### src/rtl/ps2_kbd_pkg.sv
// Shared definitions for the PS/2 set-2 decoder: state encoding, prefix and response bytes, event layout.
package ps2_kbd_pkg;

    typedef enum logic [2:0] {
        ST_IDLE  = 3'd0,
        ST_E0    = 3'd1,
        ST_F0    = 3'd2,
        ST_E0F0  = 3'd3,
        ST_PAUSE = 3'd4
    } dec_state_t;

    localparam logic [7:0] PFX_E0 = 8'hE0;
    localparam logic [7:0] PFX_F0 = 8'hF0;
    localparam logic [7:0] PFX_E1 = 8'hE1;

    localparam logic [7:0] RSP_ACK      = 8'hFA;
    localparam logic [7:0] RSP_BAT_OK   = 8'hAA;
    localparam logic [7:0] RSP_BAT_ERR  = 8'hFC;
    localparam logic [7:0] RSP_BAT_ERR2 = 8'hFD;
    localparam logic [7:0] RSP_ECHO     = 8'hEE;
    localparam logic [7:0] RSP_RESEND   = 8'hFE;
    localparam logic [7:0] RSP_OVR_00   = 8'h00;
    localparam logic [7:0] RSP_OVR_FF   = 8'hFF;

    localparam int EV_W   = 10;
    localparam int EV_BRK = 9;
    localparam int EV_EXT = 8;

    // Bytes still to swallow after the leading E1 of a Pause sequence.
    localparam logic [2:0] PAUSE_SKIP = 3'd7;

    function automatic logic is_overrun(input logic [7:0] b);
        return (b == RSP_OVR_00) || (b == RSP_OVR_FF);
    endfunction

    function automatic logic is_resp(input logic [7:0] b);
        return (b == RSP_ACK) || (b == RSP_BAT_OK) || (b == RSP_BAT_ERR) ||
               (b == RSP_BAT_ERR2) || (b == RSP_ECHO) || (b == RSP_RESEND);
    endfunction

    function automatic logic [EV_W-1:0] mk_ev(input logic brk, input logic ext,
                                             input logic [7:0] code);
        logic [EV_W-1:0] v;
        v         = '0;
        v[EV_BRK] = brk;
        v[EV_EXT] = ext;
        v[7:0]    = code;
        return v;
    endfunction

endpackage

### src/rtl/ps2_kbd_decoder_if.sv
// Byte-in / event-out bundle of the decoder; master drives bytes and reads, slave is the decoder.
interface ps2_kbd_decoder_if #(
    parameter int FIFO_DEPTH = 8
);
    import ps2_kbd_pkg::*;

    logic [7:0]                    rx_data;
    logic                          rx_ack;
    logic                          rx_err;
    logic                          rd_en;
    logic                          clr;
    logic [EV_W-1:0]               ev_data;
    logic                          ev_empty;
    logic                          ev_full;
    logic [$clog2(FIFO_DEPTH):0]   ev_count;
    logic                          overflow;
    logic                          resp_valid;
    logic [7:0]                    resp_data;
    logic [7:0]                    err_cnt;
    logic [2:0]                    dec_state;

    modport master (
        output rx_data, rx_ack, rx_err, rd_en, clr,
        input  ev_data, ev_empty, ev_full, ev_count, overflow,
               resp_valid, resp_data, err_cnt, dec_state
    );

    modport slave (
        input  rx_data, rx_ack, rx_err, rd_en, clr,
        output ev_data, ev_empty, ev_full, ev_count, overflow,
               resp_valid, resp_data, err_cnt, dec_state
    );

endinterface

### src/rtl/ps2_evt_fifo.sv
// Show-ahead event FIFO: a push appears at dout on the same edge it is written, pops take one cycle.
// No backpressure: a push while full (no pop) is refused and reported on drop for the parent to latch.
module ps2_evt_fifo #(
    parameter int WIDTH = 10,
    parameter int DEPTH = 8
) (
    input  logic                       clk,
    input  logic                       rst_n,
    input  logic                       push,
    input  logic                       pop,
    input  logic [WIDTH-1:0]           din,
    output logic [WIDTH-1:0]           dout,
    output logic                       full,
    output logic                       empty,
    output logic [$clog2(DEPTH):0]     count,
    output logic                       drop
);
    localparam int AW = $clog2(DEPTH);
    localparam int CW = AW + 1;
    localparam logic [CW-1:0] FULL_CNT = CW'(DEPTH);

    logic [WIDTH-1:0] mem [DEPTH];
    logic [AW-1:0]    wr_ptr;
    logic [AW-1:0]    rd_ptr;
    logic [CW-1:0]    cnt;
    logic             do_pop;
    logic             do_push;

    assign empty   = (cnt == '0);
    assign full    = (cnt == FULL_CNT);
    assign do_pop  = pop && !empty;
    // A pop frees the slot in the same cycle, so a full FIFO still accepts the push.
    assign do_push = push && (!full || do_pop);
    assign drop    = push && full && !pop;
    assign dout    = mem[rd_ptr];
    assign count   = cnt;

    always_ff @(posedge clk or negedge rst_n) begin
        if (!rst_n) begin
            for (int i = 0; i < DEPTH; i++) mem[i] <= '0;
        end else if (do_push) begin
            mem[wr_ptr] <= din;
        end
    end

    always_ff @(posedge clk or negedge rst_n) begin
        if (!rst_n) begin
            wr_ptr <= '0;
            rd_ptr <= '0;
            cnt    <= '0;
        end else begin
            if (do_push) wr_ptr <= wr_ptr + AW'(1);
            if (do_pop)  rd_ptr <= rd_ptr + AW'(1);
            cnt <= cnt + CW'(do_push) - CW'(do_pop);
        end
    end

endmodule

### src/rtl/ps2_kbd_decoder.sv
// Set-2 scan-code decoder: byte in, event visible at the FIFO head one clk edge after rx_ack.
// No backpressure to the receiver; events arriving at a full FIFO are dropped and flagged on overflow.
module ps2_kbd_decoder
    import ps2_kbd_pkg::*;
#(
    parameter int CLK_FREQ   = 100,
    parameter int FIFO_DEPTH = 8,
    parameter int TIMEOUT_US = 2000
) (
    input  logic                 clk,
    input  logic                 rst_n,
    ps2_kbd_decoder_if.slave     bus
);
    localparam int TMO_CYC = TIMEOUT_US * CLK_FREQ;
    localparam int TMR_W   = $clog2(TMO_CYC + 1);
    localparam logic [TMR_W-1:0] TMR_LAST = TMR_W'(TMO_CYC - 1);

    dec_state_t       state;
    dec_state_t       state_n;
    logic [2:0]       skip;
    logic [2:0]       skip_n;
    logic [TMR_W-1:0] tmr;
    logic             push;
    logic [EV_W-1:0]  push_dat;
    logic             resp_hit;
    logic             resp_vld_q;
    logic [7:0]       resp_q;
    logic [7:0]       err_q;
    logic             ovf_q;
    logic             drop;
    logic [7:0]       b;

    assign b = bus.rx_data;

    always_comb begin
        state_n  = state;
        skip_n   = skip;
        push     = 1'b0;
        push_dat = '0;
        resp_hit = 1'b0;
        if (bus.rx_err) begin
            state_n = ST_IDLE;
        end else if (bus.rx_ack) begin
            if (is_overrun(b)) begin
                resp_hit = 1'b1;
                state_n  = ST_IDLE;
            end else begin
                case (state)
                    ST_IDLE: begin
                        if (b == PFX_E0) begin
                            state_n = ST_E0;
                        end else if (b == PFX_F0) begin
                            state_n = ST_F0;
                        end else if (b == PFX_E1) begin
                            state_n = ST_PAUSE;
                            skip_n  = PAUSE_SKIP;
                        end else if (is_resp(b)) begin
                            resp_hit = 1'b1;
                        end else begin
                            push     = 1'b1;
                            push_dat = mk_ev(1'b0, 1'b0, b);
                        end
                    end
                    ST_E0: begin
                        if (b == PFX_F0) begin
                            state_n = ST_E0F0;
                        end else begin
                            push     = 1'b1;
                            push_dat = mk_ev(1'b0, 1'b1, b);
                            state_n  = ST_IDLE;
                        end
                    end
                    ST_F0: begin
                        push     = 1'b1;
                        push_dat = mk_ev(1'b1, 1'b0, b);
                        state_n  = ST_IDLE;
                    end
                    ST_E0F0: begin
                        push     = 1'b1;
                        push_dat = mk_ev(1'b1, 1'b1, b);
                        state_n  = ST_IDLE;
                    end
                    ST_PAUSE: begin
                        // Pause has no break code; the whole 8-byte burst is one extended E1 make.
                        skip_n = skip - 3'd1;
                        if (skip == 3'd1) begin
                            push     = 1'b1;
                            push_dat = mk_ev(1'b0, 1'b1, PFX_E1);
                            state_n  = ST_IDLE;
                        end
                    end
                    default: state_n = ST_IDLE;
                endcase
            end
        end else if ((state != ST_IDLE) && (tmr == TMR_LAST)) begin
            state_n = ST_IDLE;
        end
    end

    always_ff @(posedge clk or negedge rst_n) begin
        if (!rst_n) begin
            state <= ST_IDLE;
            skip  <= '0;
        end else begin
            state <= state_n;
            skip  <= skip_n;
        end
    end

    // Inter-byte gap timer; only meaningful while a multi-byte sequence is open.
    always_ff @(posedge clk or negedge rst_n) begin
        if (!rst_n) begin
            tmr <= '0;
        end else if ((state == ST_IDLE) || bus.rx_ack || bus.rx_err) begin
            tmr <= '0;
        end else begin
            tmr <= tmr + TMR_W'(1);
        end
    end

    always_ff @(posedge clk or negedge rst_n) begin
        if (!rst_n) begin
            resp_vld_q <= 1'b0;
            resp_q     <= '0;
            err_q      <= '0;
            ovf_q      <= 1'b0;
        end else begin
            resp_vld_q <= resp_hit;
            if (resp_hit) resp_q <= b;
            // clr first, then the same-cycle error counts from zero.
            if (bus.clr) begin
                err_q <= {7'd0, bus.rx_err};
            end else if (bus.rx_err && (err_q != 8'hFF)) begin
                err_q <= err_q + 8'd1;
            end
            if (bus.clr) begin
                ovf_q <= drop;
            end else if (drop) begin
                ovf_q <= 1'b1;
            end
        end
    end

    ps2_evt_fifo #(
        .WIDTH (EV_W),
        .DEPTH (FIFO_DEPTH)
    ) u_fifo (
        .clk   (clk),
        .rst_n (rst_n),
        .push  (push),
        .pop   (bus.rd_en),
        .din   (push_dat),
        .dout  (bus.ev_data),
        .full  (bus.ev_full),
        .empty (bus.ev_empty),
        .count (bus.ev_count),
        .drop  (drop)
    );

    assign bus.overflow   = ovf_q;
    assign bus.resp_valid = resp_vld_q;
    assign bus.resp_data  = resp_q;
    assign bus.err_cnt    = err_q;
    assign bus.dec_state  = state;

endmodule
### src/flat_wrapper.sv
// flat-port wrapper written by rule: the top's interface ports become plain ports
module ps2_kbd_decoder_flat import ps2_kbd_pkg::*;
#(
    parameter int CLK_FREQ   = 100,
    parameter int FIFO_DEPTH = 8,
    parameter int TIMEOUT_US = 2000
)
  (clk, rst_n, bus_rx_data, bus_rx_ack, bus_rx_err, bus_rd_en, bus_clr, bus_ev_data, bus_ev_empty, bus_ev_full, bus_ev_count, bus_overflow, bus_resp_valid, bus_resp_data, bus_err_cnt, bus_dec_state);
  ps2_kbd_decoder_if #(.FIFO_DEPTH(FIFO_DEPTH)) bus_i ();
  input  logic clk;
  input  logic rst_n;
  input wire logic [$bits(bus_i.rx_data)-1:0] bus_rx_data;
  input wire logic [$bits(bus_i.rx_ack)-1:0] bus_rx_ack;
  input wire logic [$bits(bus_i.rx_err)-1:0] bus_rx_err;
  input wire logic [$bits(bus_i.rd_en)-1:0] bus_rd_en;
  input wire logic [$bits(bus_i.clr)-1:0] bus_clr;
  output wire logic [$bits(bus_i.ev_data)-1:0] bus_ev_data;
  output wire logic [$bits(bus_i.ev_empty)-1:0] bus_ev_empty;
  output wire logic [$bits(bus_i.ev_full)-1:0] bus_ev_full;
  output wire logic [$bits(bus_i.ev_count)-1:0] bus_ev_count;
  output wire logic [$bits(bus_i.overflow)-1:0] bus_overflow;
  output wire logic [$bits(bus_i.resp_valid)-1:0] bus_resp_valid;
  output wire logic [$bits(bus_i.resp_data)-1:0] bus_resp_data;
  output wire logic [$bits(bus_i.err_cnt)-1:0] bus_err_cnt;
  output wire logic [$bits(bus_i.dec_state)-1:0] bus_dec_state;
  assign bus_i.rx_data = bus_rx_data;
  assign bus_i.rx_ack = bus_rx_ack;
  assign bus_i.rx_err = bus_rx_err;
  assign bus_i.rd_en = bus_rd_en;
  assign bus_i.clr = bus_clr;
  assign bus_ev_data = bus_i.ev_data;
  assign bus_ev_empty = bus_i.ev_empty;
  assign bus_ev_full = bus_i.ev_full;
  assign bus_ev_count = bus_i.ev_count;
  assign bus_overflow = bus_i.overflow;
  assign bus_resp_valid = bus_i.resp_valid;
  assign bus_resp_data = bus_i.resp_data;
  assign bus_err_cnt = bus_i.err_cnt;
  assign bus_dec_state = bus_i.dec_state;
  ps2_kbd_decoder #(.CLK_FREQ(CLK_FREQ), .FIFO_DEPTH(FIFO_DEPTH), .TIMEOUT_US(TIMEOUT_US)) u_core (.clk(clk), .rst_n(rst_n), .bus(bus_i));
endmodule
### config.mk
export PLATFORM = ihp-sg13g2
export DESIGN_NAME = ps2_kbd_decoder_flat
export DESIGN_NICKNAME = d
export VERILOG_FILES = /design/src/rtl/ps2_kbd_pkg.sv /design/src/rtl/ps2_kbd_decoder_if.sv /design/src/rtl/ps2_evt_fifo.sv /design/src/rtl/ps2_kbd_decoder.sv /design/src/flat_wrapper.sv
export SDC_FILE = /design/constraint.sdc
export NUM_CORES = 1
export LEC_CHECK = 0
export ABC_AREA = 1
export BUFFER_PORTS_ARGS = -buffer_cell sg13g2_buf_4
export CORE_AREA = 18 18 172 175
export DETAILED_ROUTE_END_ITERATION = 10
export DIE_AREA = 0 0 190 193
export PLACE_DENSITY_LB_ADDON = 0.15
export SYNTH_ARGS = -nofsm -noshare
export SYNTH_HDL_FRONTEND = slang
export SYNTH_SLANG_ARGS = --single-unit
### constraint.sdc
create_clock -name clk -period 2.1 [get_ports clk]
set_input_delay 0.105 -clock clk [delete_from_list [all_inputs] [get_ports clk]]
set_output_delay 0.105 -clock clk [all_outputs]
set_load 0.005 [all_outputs]
==> impl_results.md, run 1 <==
* Outcome: complete, but fails checks
* Failing checks: fanout limit
* Post-layout min period at 1.89 ns
* CORE AREA at 0.0238 mm^2
* Largest net degree at the start of global routing at 17
* Worst EP required at around 2.0 ns
* Setup violators final at 0
* Capture point of the worst reg-to-reg path: u_core.u_fifo.mem[69]
* Endpoint type of the worst setup path: output pin
* Count of cell types in the netlist at 29
* GRT Total Usage at 8.12%
* Critical path cell sequence: inv_1 > nor2_1 > buf_1 > a221oi_1 > a22oi_1 > buf_4
* Slew margin rel. at 79.9%
* R2R cell count at 14
* CTS resizes at 0
* Worst-Margin Slew at roughly 0.50 ns
* Leakage at 700 nW
* Top Layer Used: Metal4
* Detail Placement HPWL at about 16000 um
* Fill cells at 1246
* Clock-pin slew on the worst setup and hold paths at ~0.030 ns
* #FFs+latches synth at ~130
* Gpl congestion at between 0.5 and 0.6
* DR pass1 iterations at 4
* Clock Tree Buf Depth at 3
* DRC at 0
* Synth warn at 1
* Wirelength, routed at 21500 um
* CTS sink count at 132
* Crit share post-route at 89.9%
* Via/cell ratio at 6.21
* Post-synthesis cell count at 686
* Skew-Pair Late Insertion Delay at 0.37 ns
* Layout area overhead at 22.5%
* Register area share after synthesis at 55.8%
* CP max-delay cell: nor2_1
* TritonCTS Buffers at 49
* I/O pin cnt at between 50 and 60
* Die area at 0.0367 mm^2
* Syn Area/Cell at 16.9 um^2
* Die span in y at between 150 and 200 um
* Hold Crit Class: input pin to register
* Reg-to-reg slack, setup at 0.30 ns
* # placed instances at roughly 770
* Cts hold-fix bufs at 10
* Dpl ws at just under 0.3 ns
* Clock Skews at 0.00769 ns
* Post-Syn Area at 0.0116 mm^2
* Via count at 5158
* Crit Path Class: register to output pin
* CP top delay family: buffers and inverters
* Setup TNS Final at 0 ns
* Power Total at 9.26 mW
* Yosys top cell by area: dfrbpq_1
* Hold depth at 4
* Initial Util at 48.7%
* Setup crit start kind: register
* Worst-path fanout max at 8
* Vias in the first global route at ~5400
* Worst Hold Launch: bus_rd_en
* First-pass GRT wire length at 34200 um
* Crit path buffers/inverters at 3
* Initial antenna violation count at 0
* Hold EP: u_core.bus.overflow
* Die X at 190 um
* TritonCTS clock tree: built
* Starting DRT DRC Count at 230
* Metal3 wire len at 10100 um
* Max-fanout violation count at 1
* Antenna cells at 0
* Worst vdd ir at roughly 7500 uV
* Fin. max-slew vios at 0
* Finished Layout Cells at 830
* Critical path arrival at approximately 1.8 ns
* Tap cell count at 0
* Worst reg2reg startpoint: u_core.bus.dec_state[0]
* Max-cap violations at 0
* RSZ-0062 raised after global routing: false
* Gr ovfl total at 0
* Std-Cell Rows at 41
* DR WL/cell at approximately 26 um
* H-Tree Depth at 5
* Share of layout cells above drive strength 1 at 16.7%
* Metal2 wire length at 11100 um
* Pwr dens at between 600 and 700 mW/mm^2
* Final worst setup slack at about 0.21 ns
* Final ANT Viol Nets at 0
* Hold Vio Cnt, Final at 0
* Synth top area cells: dfrbpq_1, mux2_1, nand2_1
* Synth Flop Type: dfrbpq_1
* Syn Nets at 700
* Root Buffer: buf_8
* Fin util at between 50% and 60%
* Max Freq at 0.529 GHz
* Synth top area share at 55.8%
* Nets at 842
* WL Metal4 at 353 um
* Post-CTS Setup Bufs at 0
* Max incr delay on CP at between 0.3 and 0.4 ns
* Port bufs at 50
-- registers in the layout (all words and copies together) (netlist names), 3 cells and up --
name                  count
u_core.bus.dec_state      3
u_core.skip               3
u_core.bus.resp_data      8
u_core.bus.err_cnt        8
u_core.u_fifo.wr_ptr      3
u_core.tmr               18
u_core.u_fifo.count       4
u_core.u_fifo.mem        80
u_core.u_fifo.rd_ptr      3
-- metal layers --
layer | up-vias | track usage [%]
Metal5 | - | 0
Metal4 | 0 | 0.0621
Metal3 | 73 | 13.5
Metal2 | 2398 | 19.6
Metal1 | 2687 | -
-- worst register-to-register path, stage by stage (launching register included) --
cell      delay [ns]
dfrbpq_1        0.22
nor2_2          0.12
nand2_2         0.06
inv_2           0.06
nand2_2         0.08
nor3_2          0.10
nand2_1         0.09
nand2_2         0.05
nand2_2         0.10
nor2b_2         0.09
inv_2           0.05
nor2_2          0.15
nand2_2         0.20
buf_1           0.19
o21ai_1         0.12
-- placed cells by master, fill, tap and decap left out, types with 10 or more instances in the layout --
| cell | n |
|---|---|
| mux2_1 | 40 |
| a21oi_1 | 41 |
| inv_1 | 83 |
| nor2_1 | 59 |
| dfrbpq_1 | 132 |
| a221oi_1 | 12 |
| a22oi_1 | 18 |
| buf_4 | 50 |
| nand3_1 | 13 |
| dlygate4sd3_1 | 10 |
| buf_1 | 54 |
| nand2_1 | 92 |
| o21ai_1 | 67 |
| buf_16 | 16 |
| buf_8 | 33 |
| nor3_1 | 29 |
| nand2_2 | 17 |
-- cell families (layout without fill, tap and decap cells) --
group	count (synthesis)	count (layout)	share of synthesized area, %
AOI/OAI and AO/OA	145	145	12.4
xor gates and xnor gates	11	11	1.38
buffers and inverters	111	255	6.06
DFF	132	132	55.8
and+or+nand+nor	247	247	18.0
muxes	40	40	6.27
-- Yosys cell counts, types with 2 or more instances --
cell and number:
xnor2_1 7, nor4_1 3, nor2b_2 4, nand3_1 13
and3_1 2, mux2_1 40, nor3_2 5, buf_4 4
o21ai_1 67, a21o_1 7, nor3_1 29, a22oi_1 18
inv_2 7, dfrbpq_1 132, nor2b_1 7, nor2_2 4
buf_2 6, a21oi_1 41, nand4_1 4, a221oi_1 12
nand2_1 92, xor2_1 4, nand2_2 17, buf_1 15
nand2b_1 6, nor2_1 59, inv_1 79
-- where the power goes --
group          switching (mW)  internal, mW
Combinational           0.845         0.759
Sequential              0.235          4.24
Clock                   0.919          2.26
-- worst max path at each step --
stage                            start               endpoint  slack (ns)  cells after the start
2_1_floorplan  u_core.bus.dec_state[0]  u_core.u_fifo.mem[40]        0.60                     14
3_5_place_dp   u_core.bus.dec_state[0]  u_core.u_fifo.mem[39]        0.29                     14
6_report       u_core.u_fifo.rd_ptr[1]         bus_ev_data[8]        0.21                      6
4_1_cts        u_core.u_fifo.rd_ptr[1]         bus_ev_data[8]        0.19                      6
5_1_grt        u_core.u_fifo.rd_ptr[1]         bus_ev_data[2]        0.04                      6
3_3_place_gp   u_core.bus.dec_state[0]  u_core.u_fifo.mem[35]        0.36                     14
-- area by class of cell --
cell class | instances | area, um^2 | share of cell area (%)
Multi-Input combinational cell | 443 | 4410 | 31.1
Clock buffer | 49 | 1500 | 10.6
Timing Repair Buffer | 116 | 1300 | 9.16
Inverter | 86 | 481 | 3.39
Sequential cell | 132 | 6470 | 45.6
Clock inverter | 4 | 21.8 | 0.153
-- per-stage QoR --
| step | hold slack (ns) | area (um^2) |
|---|---|---|
| final | 0.0237 | 14200 |
| after detailed placement | 0.265 | 12500 |
| after floorplan | 0.202 | 11600 |
| after CTS | 0.0142 | 14200 |
| after global routing | 0.0264 | 14200 |
| after global placement | 0.257 | 12500 |
(Power assumes the default switching activity.)
==> inputs of run 2 (changes only) <==
CTS_BUF_LIST = sg13g2_buf_8   (was unset)
==> run 2 against run 1 <==
The flow still finishes with violations (fanout limit). Maximum frequency rose by 4.0%. Die area did not move. Non-clock buffer count fell by 8. Global-route usage fell by 0.064 points. Final area fell by 3.4%. Combinational power barely moved. Sequential power barely moved. Sequential share of layout area rose by 1.6 points. First-iteration DRC count rose by 34%. Count of clock-buffer cells in the layout did not move. Total power fell by 7.1%. Utilization fell by 2.0 points. Critical path type unchanged. Critical endpoint is now bus_ev_data[2]. Highest routed layer unchanged.
==> impl_results.md, run 2 (synthesis results as in run 1) <==
* Failing checks: fanout limit
* Gr ovfl total at 0
* Crit Path Class: register to output pin
* Largest registers: u_core.u_fifo.mem (80), u_core.tmr (18)
* Worst EP required at 2.00 ns
* Critical path cell sequence: inv_1 > nor2_1 > buf_1 > a221oi_1 > a21oi_1 > buf_4
* Die X at 190 um
* Worst reg2reg startpoint: u_core.bus.dec_state[0]
* Root Buffer: buf_8
* Max Freq at about 0.55 GHz
* Worst-Margin Slew at 0.523 ns
* DR WL/cell at 25.9 um
* # placed instances at 767
* Worst Hold Launch: bus_rx_data[2]
* Critical path arrival at between 1.5 and 2 ns
* Finished Layout Cells at 822
* Hold Vio Cnt, Final at 0
* Clock Skews at a little over 0.007 ns
* Die span in y at 193 um
* TritonCTS Buffers at between 40 and 50
* Placed Instance Area at ~0.012 mm^2
* Share of layout cells above drive strength 1 at 16.9%
* Fin util at 57.6%
* Die area at 0.0367 mm^2
* Post-CTS Setup Bufs at 0
* Max reg flops at 80
* Std-Cell Rows at 41
* Largest net degree at the start of global routing at 17
* Most frequent cells in the layout: dfrbpq_1, nand2_1, inv_1
* Layout area overhead at 18.3%
* CP Depth at 6
* DRC at 0
* Final ANT Viol Nets at 0
* I/O pin cnt at 51
* Clock Tree Buf Depth at 3
* Hold EP: u_core.bus.resp_data[2]
* Outcome: complete, but fails checks
* Tap cell count at 0
* Wirelength, routed at 21300 um
* CTS resizes at 0
* Clock-pin slew on the worst setup and hold paths at 0.02 ns
* Max-cap violations at 0
* Top reg by flops: u_core.u_fifo.mem
* CTS sink count at 132
* Crit path buffers/inverters at 3
* Worst vdd ir at 7330 uV
* CP max-delay cell: nor2_1
* Final Instance Area at 0.0137 mm^2
* Skew-Pair Late Insertion Delay at 0.30 ns
* DR pass1 iterations at 4
* Fill cells at 1288
* Setup TNS Final at 0 ns
* Leakage at 715 nW
* Reg-to-reg slack, setup at 0.29 ns
* R2R cell count at 14
* Max-fanout violation count at 1
* Endpoint type of the worst setup path: output pin
* Setup violators final at 0
* GRT Total Usage at 8.05%
* Worst-path fanout max at 8
* TritonCTS clock tree: built
* Port bufs at 50
* Setup crit start kind: register
* Vias in the first global route at ~5400
* First-pass GRT wire length at between 30000 and 40000 um
* Fin. max-slew vios at 0
* Via count at 5128
* Most common cell after layout, fill and taps aside: dfrbpq_1
* Hold Crit Class: input pin to register
* Antenna cells at 0
* Nets at 834
* Via/cell ratio at 6.24
* Hold depth at 3
* RSZ-0062 raised after global routing: false
* Capture point of the worst reg-to-reg path: u_core.u_fifo.mem[39]
* Initial Util at between 40 and 50%
* Slew margin rel. at 79.1%
* CORE AREA at approximately 0.024 mm^2
* CP top delay family: buffers and inverters
* Crit share post-route at about 86%
* Max incr delay on CP at 0.35 ns
* Initial antenna violation count at 0
* H-Tree Depth at 5
* Starting DRT DRC Count at between 300 and 400
* Pwr dens at about 630 mW/mm^2
* Gpl congestion at 0.506
* Detail Placement HPWL at 15900 um
* Power Total at between 8 and 9 mW
* Post-layout min period at 1.82 ns
-- run 2: report_power, final --
part	internal, mW	switching, mW
logic	0.751	0.836
clock network	1.71	0.827
registers	4.24	0.235
total	6.70	1.90
-- run 2: cell type report --
class                           count  area (um^2)  area share [%]
Inverter                           86          481            3.51
Clock buffer                       49         1160            8.43
Timing Repair Buffer              108         1170            8.53
Clock inverter                      4         21.8           0.159
Sequential cell                   132         6470            47.2
Multi-Input combinational cell    443         4410            32.2
-- run 2: how the worst max path moves through the flow --
stage | from | endpoint | slack, ns
finish | u_core.u_fifo.rd_ptr[1] | bus_ev_data[2] | 0.28
global route | u_core.u_fifo.rd_ptr[1] | bus_ev_data[2] | 0.1
CTS | u_core.u_fifo.rd_ptr[1] | bus_ev_data[8] | 0.26
detailed placement | u_core.bus.dec_state[0] | u_core.u_fifo.mem[39] | 0.29
global placement | u_core.bus.dec_state[0] | u_core.u_fifo.mem[35] | 0.36
floorplan | u_core.bus.dec_state[0] | u_core.u_fifo.mem[40] | 0.60
-- run 2: what timing repair did --
action	CTS	global route
hold buffers	2	0
endpoints found under the setup margin	0	0
endpoints found under the hold margin	7	0
-- run 2: tightest hold or removal path, cell delays in order --
cell and delay (ns):
buf_4 0.06, inv_1 0.04, o21ai_1 0.07
-- run 2: layer usage --
metal / wire length, um / global-route usage, % / vias up
Metal1: - / - / 2670
Metal2: 10900 / 19.5 / 2376
Metal3: 10000 / 13.5 / 82
Metal4: 397 / 0 / 0
Metal5: 0 / 0 / -
-- run 2: stage by stage --
stage	setup slack, ns	hold WS (ns)
6_report	0.284	0.0224
5_1_grt	0.0998	0.00584
4_1_cts	0.261	0.00661
3_5_place_dp	0.294	0.265
3_3_place_gp	0.361	0.257
2_1_floorplan	0.604	0.202
==> inputs of run 3 (changes only) <==
MAX_ROUTING_LAYER = Metal4   (was unset)
==> run 3 against run 2 <==
The flow still finishes with violations (fanout limit). Clock skew is essentially flat. Final cell count is the same. Count of clock-buffer cells in the layout is the same. Largest cell class unchanged. Largest power group unchanged. Highest routed layer unchanged.
==> impl_results.md, run 3 (synthesis results as in run 1) <==
* Outcome: complete, but fails checks
* Failing checks: fanout limit
* Port bufs at 50
* Post-CTS Setup Bufs at 0
* Die X at 190 um
* Setup crit start kind: register
* Gr ovfl total at 0
* Most common cell after layout, fill and taps aside: dfrbpq_1
* Root Buffer: buf_8
* Max reg flops at 80
* Nets at 834
* Crit share post-route at between 80% and 90%
* Worst EP required at ~2 ns
* Top reg by flops: u_core.u_fifo.mem
* Die span in y at 193 um
* Max-fanout violation count at 1
* Fill cells at 1288
* Setup violators final at 0
* DR pass1 iterations at 4
* Endpoint type of the worst setup path: output pin
* Layout area overhead at 18.3%
* Initial antenna violation count at 0
* Fin util at 57.6%
* DR WL/cell at ~26 um
* Share of layout cells above drive strength 1 at 16.9%
* RSZ-0062 raised after global routing: false
* I/O pin cnt at 51
* Worst vdd ir at 7300 uV
* Routing usage on Metal2 at roughly a fifth
* First-pass GRT wire length at 34000 um
* Die area at between 0.03 and 0.04 mm^2
* TritonCTS Buffers at about 50
* Detail Placement HPWL at around 16000 um
* Hold Crit Class: input pin to register
* TritonCTS clock tree: built
* H-Tree Depth at 5
* Crit Path Class: register to output pin
* Initial Util at 48.7%
* Largest registers: u_core.u_fifo.mem (80), u_core.tmr (18)
* CORE AREA at 0.0238 mm^2
* GR Util Metal3 at 13.4%
* Setup TNS Final at 0 ns
* Std-Cell Rows at between 40 and 50
* Worst-path fanout max at 8
* GRT Total Usage at 11.2%
* Largest net degree at the start of global routing at 17
* Via count at 5161
* Antenna cells at 0
* Clock Skews at 0.00715 ns
* Fin. max-slew vios at 0
* Max-cap violations at 0
* GR peak layer: Metal2
* Metal4 Use GR at 0%
* Clock-pin slew on the worst setup and hold paths at 0.02 ns
* Tap cell count at 0
* Clock Tree Buf Depth at 3
* Most frequent cells in the layout: dfrbpq_1, nand2_1, inv_1
* Hold Vio Cnt, Final at 0
* Final ANT Viol Nets at 0
* Via/cell ratio at 6.28
* Max Freq at between 0.5 and 0.6 GHz
* Starting DRT DRC Count at 299
* Critical path arrival at about 1.7 ns
* Post-layout min period at 1.81 ns
* Pwr dens at 627 mW/mm^2
* Wirelength, routed at ~21000 um
* Gpl congestion at roughly 0.63
* Vias in the first global route at approximately 5400
* Worst-Margin Slew at between 0.5 and 0.6 ns
* Skew-Pair Late Insertion Delay at 0.30 ns
* CTS sink count at between 100 and 150
* Slew margin rel. at 79.3%
* Leakage at 715 nW
* DRC at 0
==> run 3: per-layer routing <==
metal	vias up	wire length [um]	share of wire (%)
Metal1	2674	-	-
Metal5	-	0	0
Metal3	79	10000	47
Metal4	0	447	2.1
Metal2	2408	10800	51
==> run 3: power breakdown <==
part	internal, mW	switching [mW]	total (mW)
clock	1.71	0.827	2.54
sequential	4.24	0.235	4.47
combinational	0.751	0.831	1.58
total	6.70	1.89	8.59
==> run 3: repair_timing <==
action / in CTS / in global routing
endpoints found under the setup margin: 0 / 0
endpoints found under the hold margin: 7 / 0
hold buffers: 2 / 0
resized for setup: 0 / 0
==> run 3: critical path, cell delays in order (launching register included) <==
cell and delay, ns:
dfrbpq_1 0.27, inv_1 0.19, nor2_1 0.35, buf_1 0.25
a221oi_1 0.13, a21oi_1 0.11, buf_4 0.12
==> run 3: final timing paths <==
kind	from	to	slack, ns	cells after the start
min	bus_rx_data[2]	u_core.bus.resp_data[2]	0.02	3
max	u_core.u_fifo.rd_ptr[1]	bus_ev_data[2]	0.29	6
max in group asynchronous	rst_n	u_core.u_fifo.mem[11]	1.38	4
min in group asynchronous	rst_n	u_core.u_fifo.mem[64]	0.03	1
min reg2reg	u_core.tmr[0]	u_core.tmr[0]	0.28	1
max reg2reg	u_core.bus.dec_state[0]	u_core.u_fifo.mem[39]	0.29	14
==> run 3: final cells by class <==
class                           count  area (um^2)  share of cell area, %
Timing Repair Buffer              108         1170                   8.53
Inverter                           86          481                   3.51
Clock inverter                      4         21.8                  0.159
Multi-Input combinational cell    443         4410                   32.2
Clock buffer                       49         1160                   8.43
Sequential cell                   132         6470                   47.2
==> run 3: through the flow <==
stage / cell area [um^2] / hold slack [ns] / total power [mW] / std cells / worst slack, ns
after floorplan: 11600 / 0.202 / 5.40 / 686 / 0.604
after global placement: 12500 / 0.257 / 6.05 / 767 / 0.361
after detailed placement: 12500 / 0.265 / 6.09 / 767 / 0.294
after CTS: 13700 / 0.00661 / 8.64 / 822 / 0.261
after global routing: 13700 / 0.00571 / 8.98 / 822 / 0.0997
final: 13700 / 0.0218 / 8.59 / 822 / 0.287
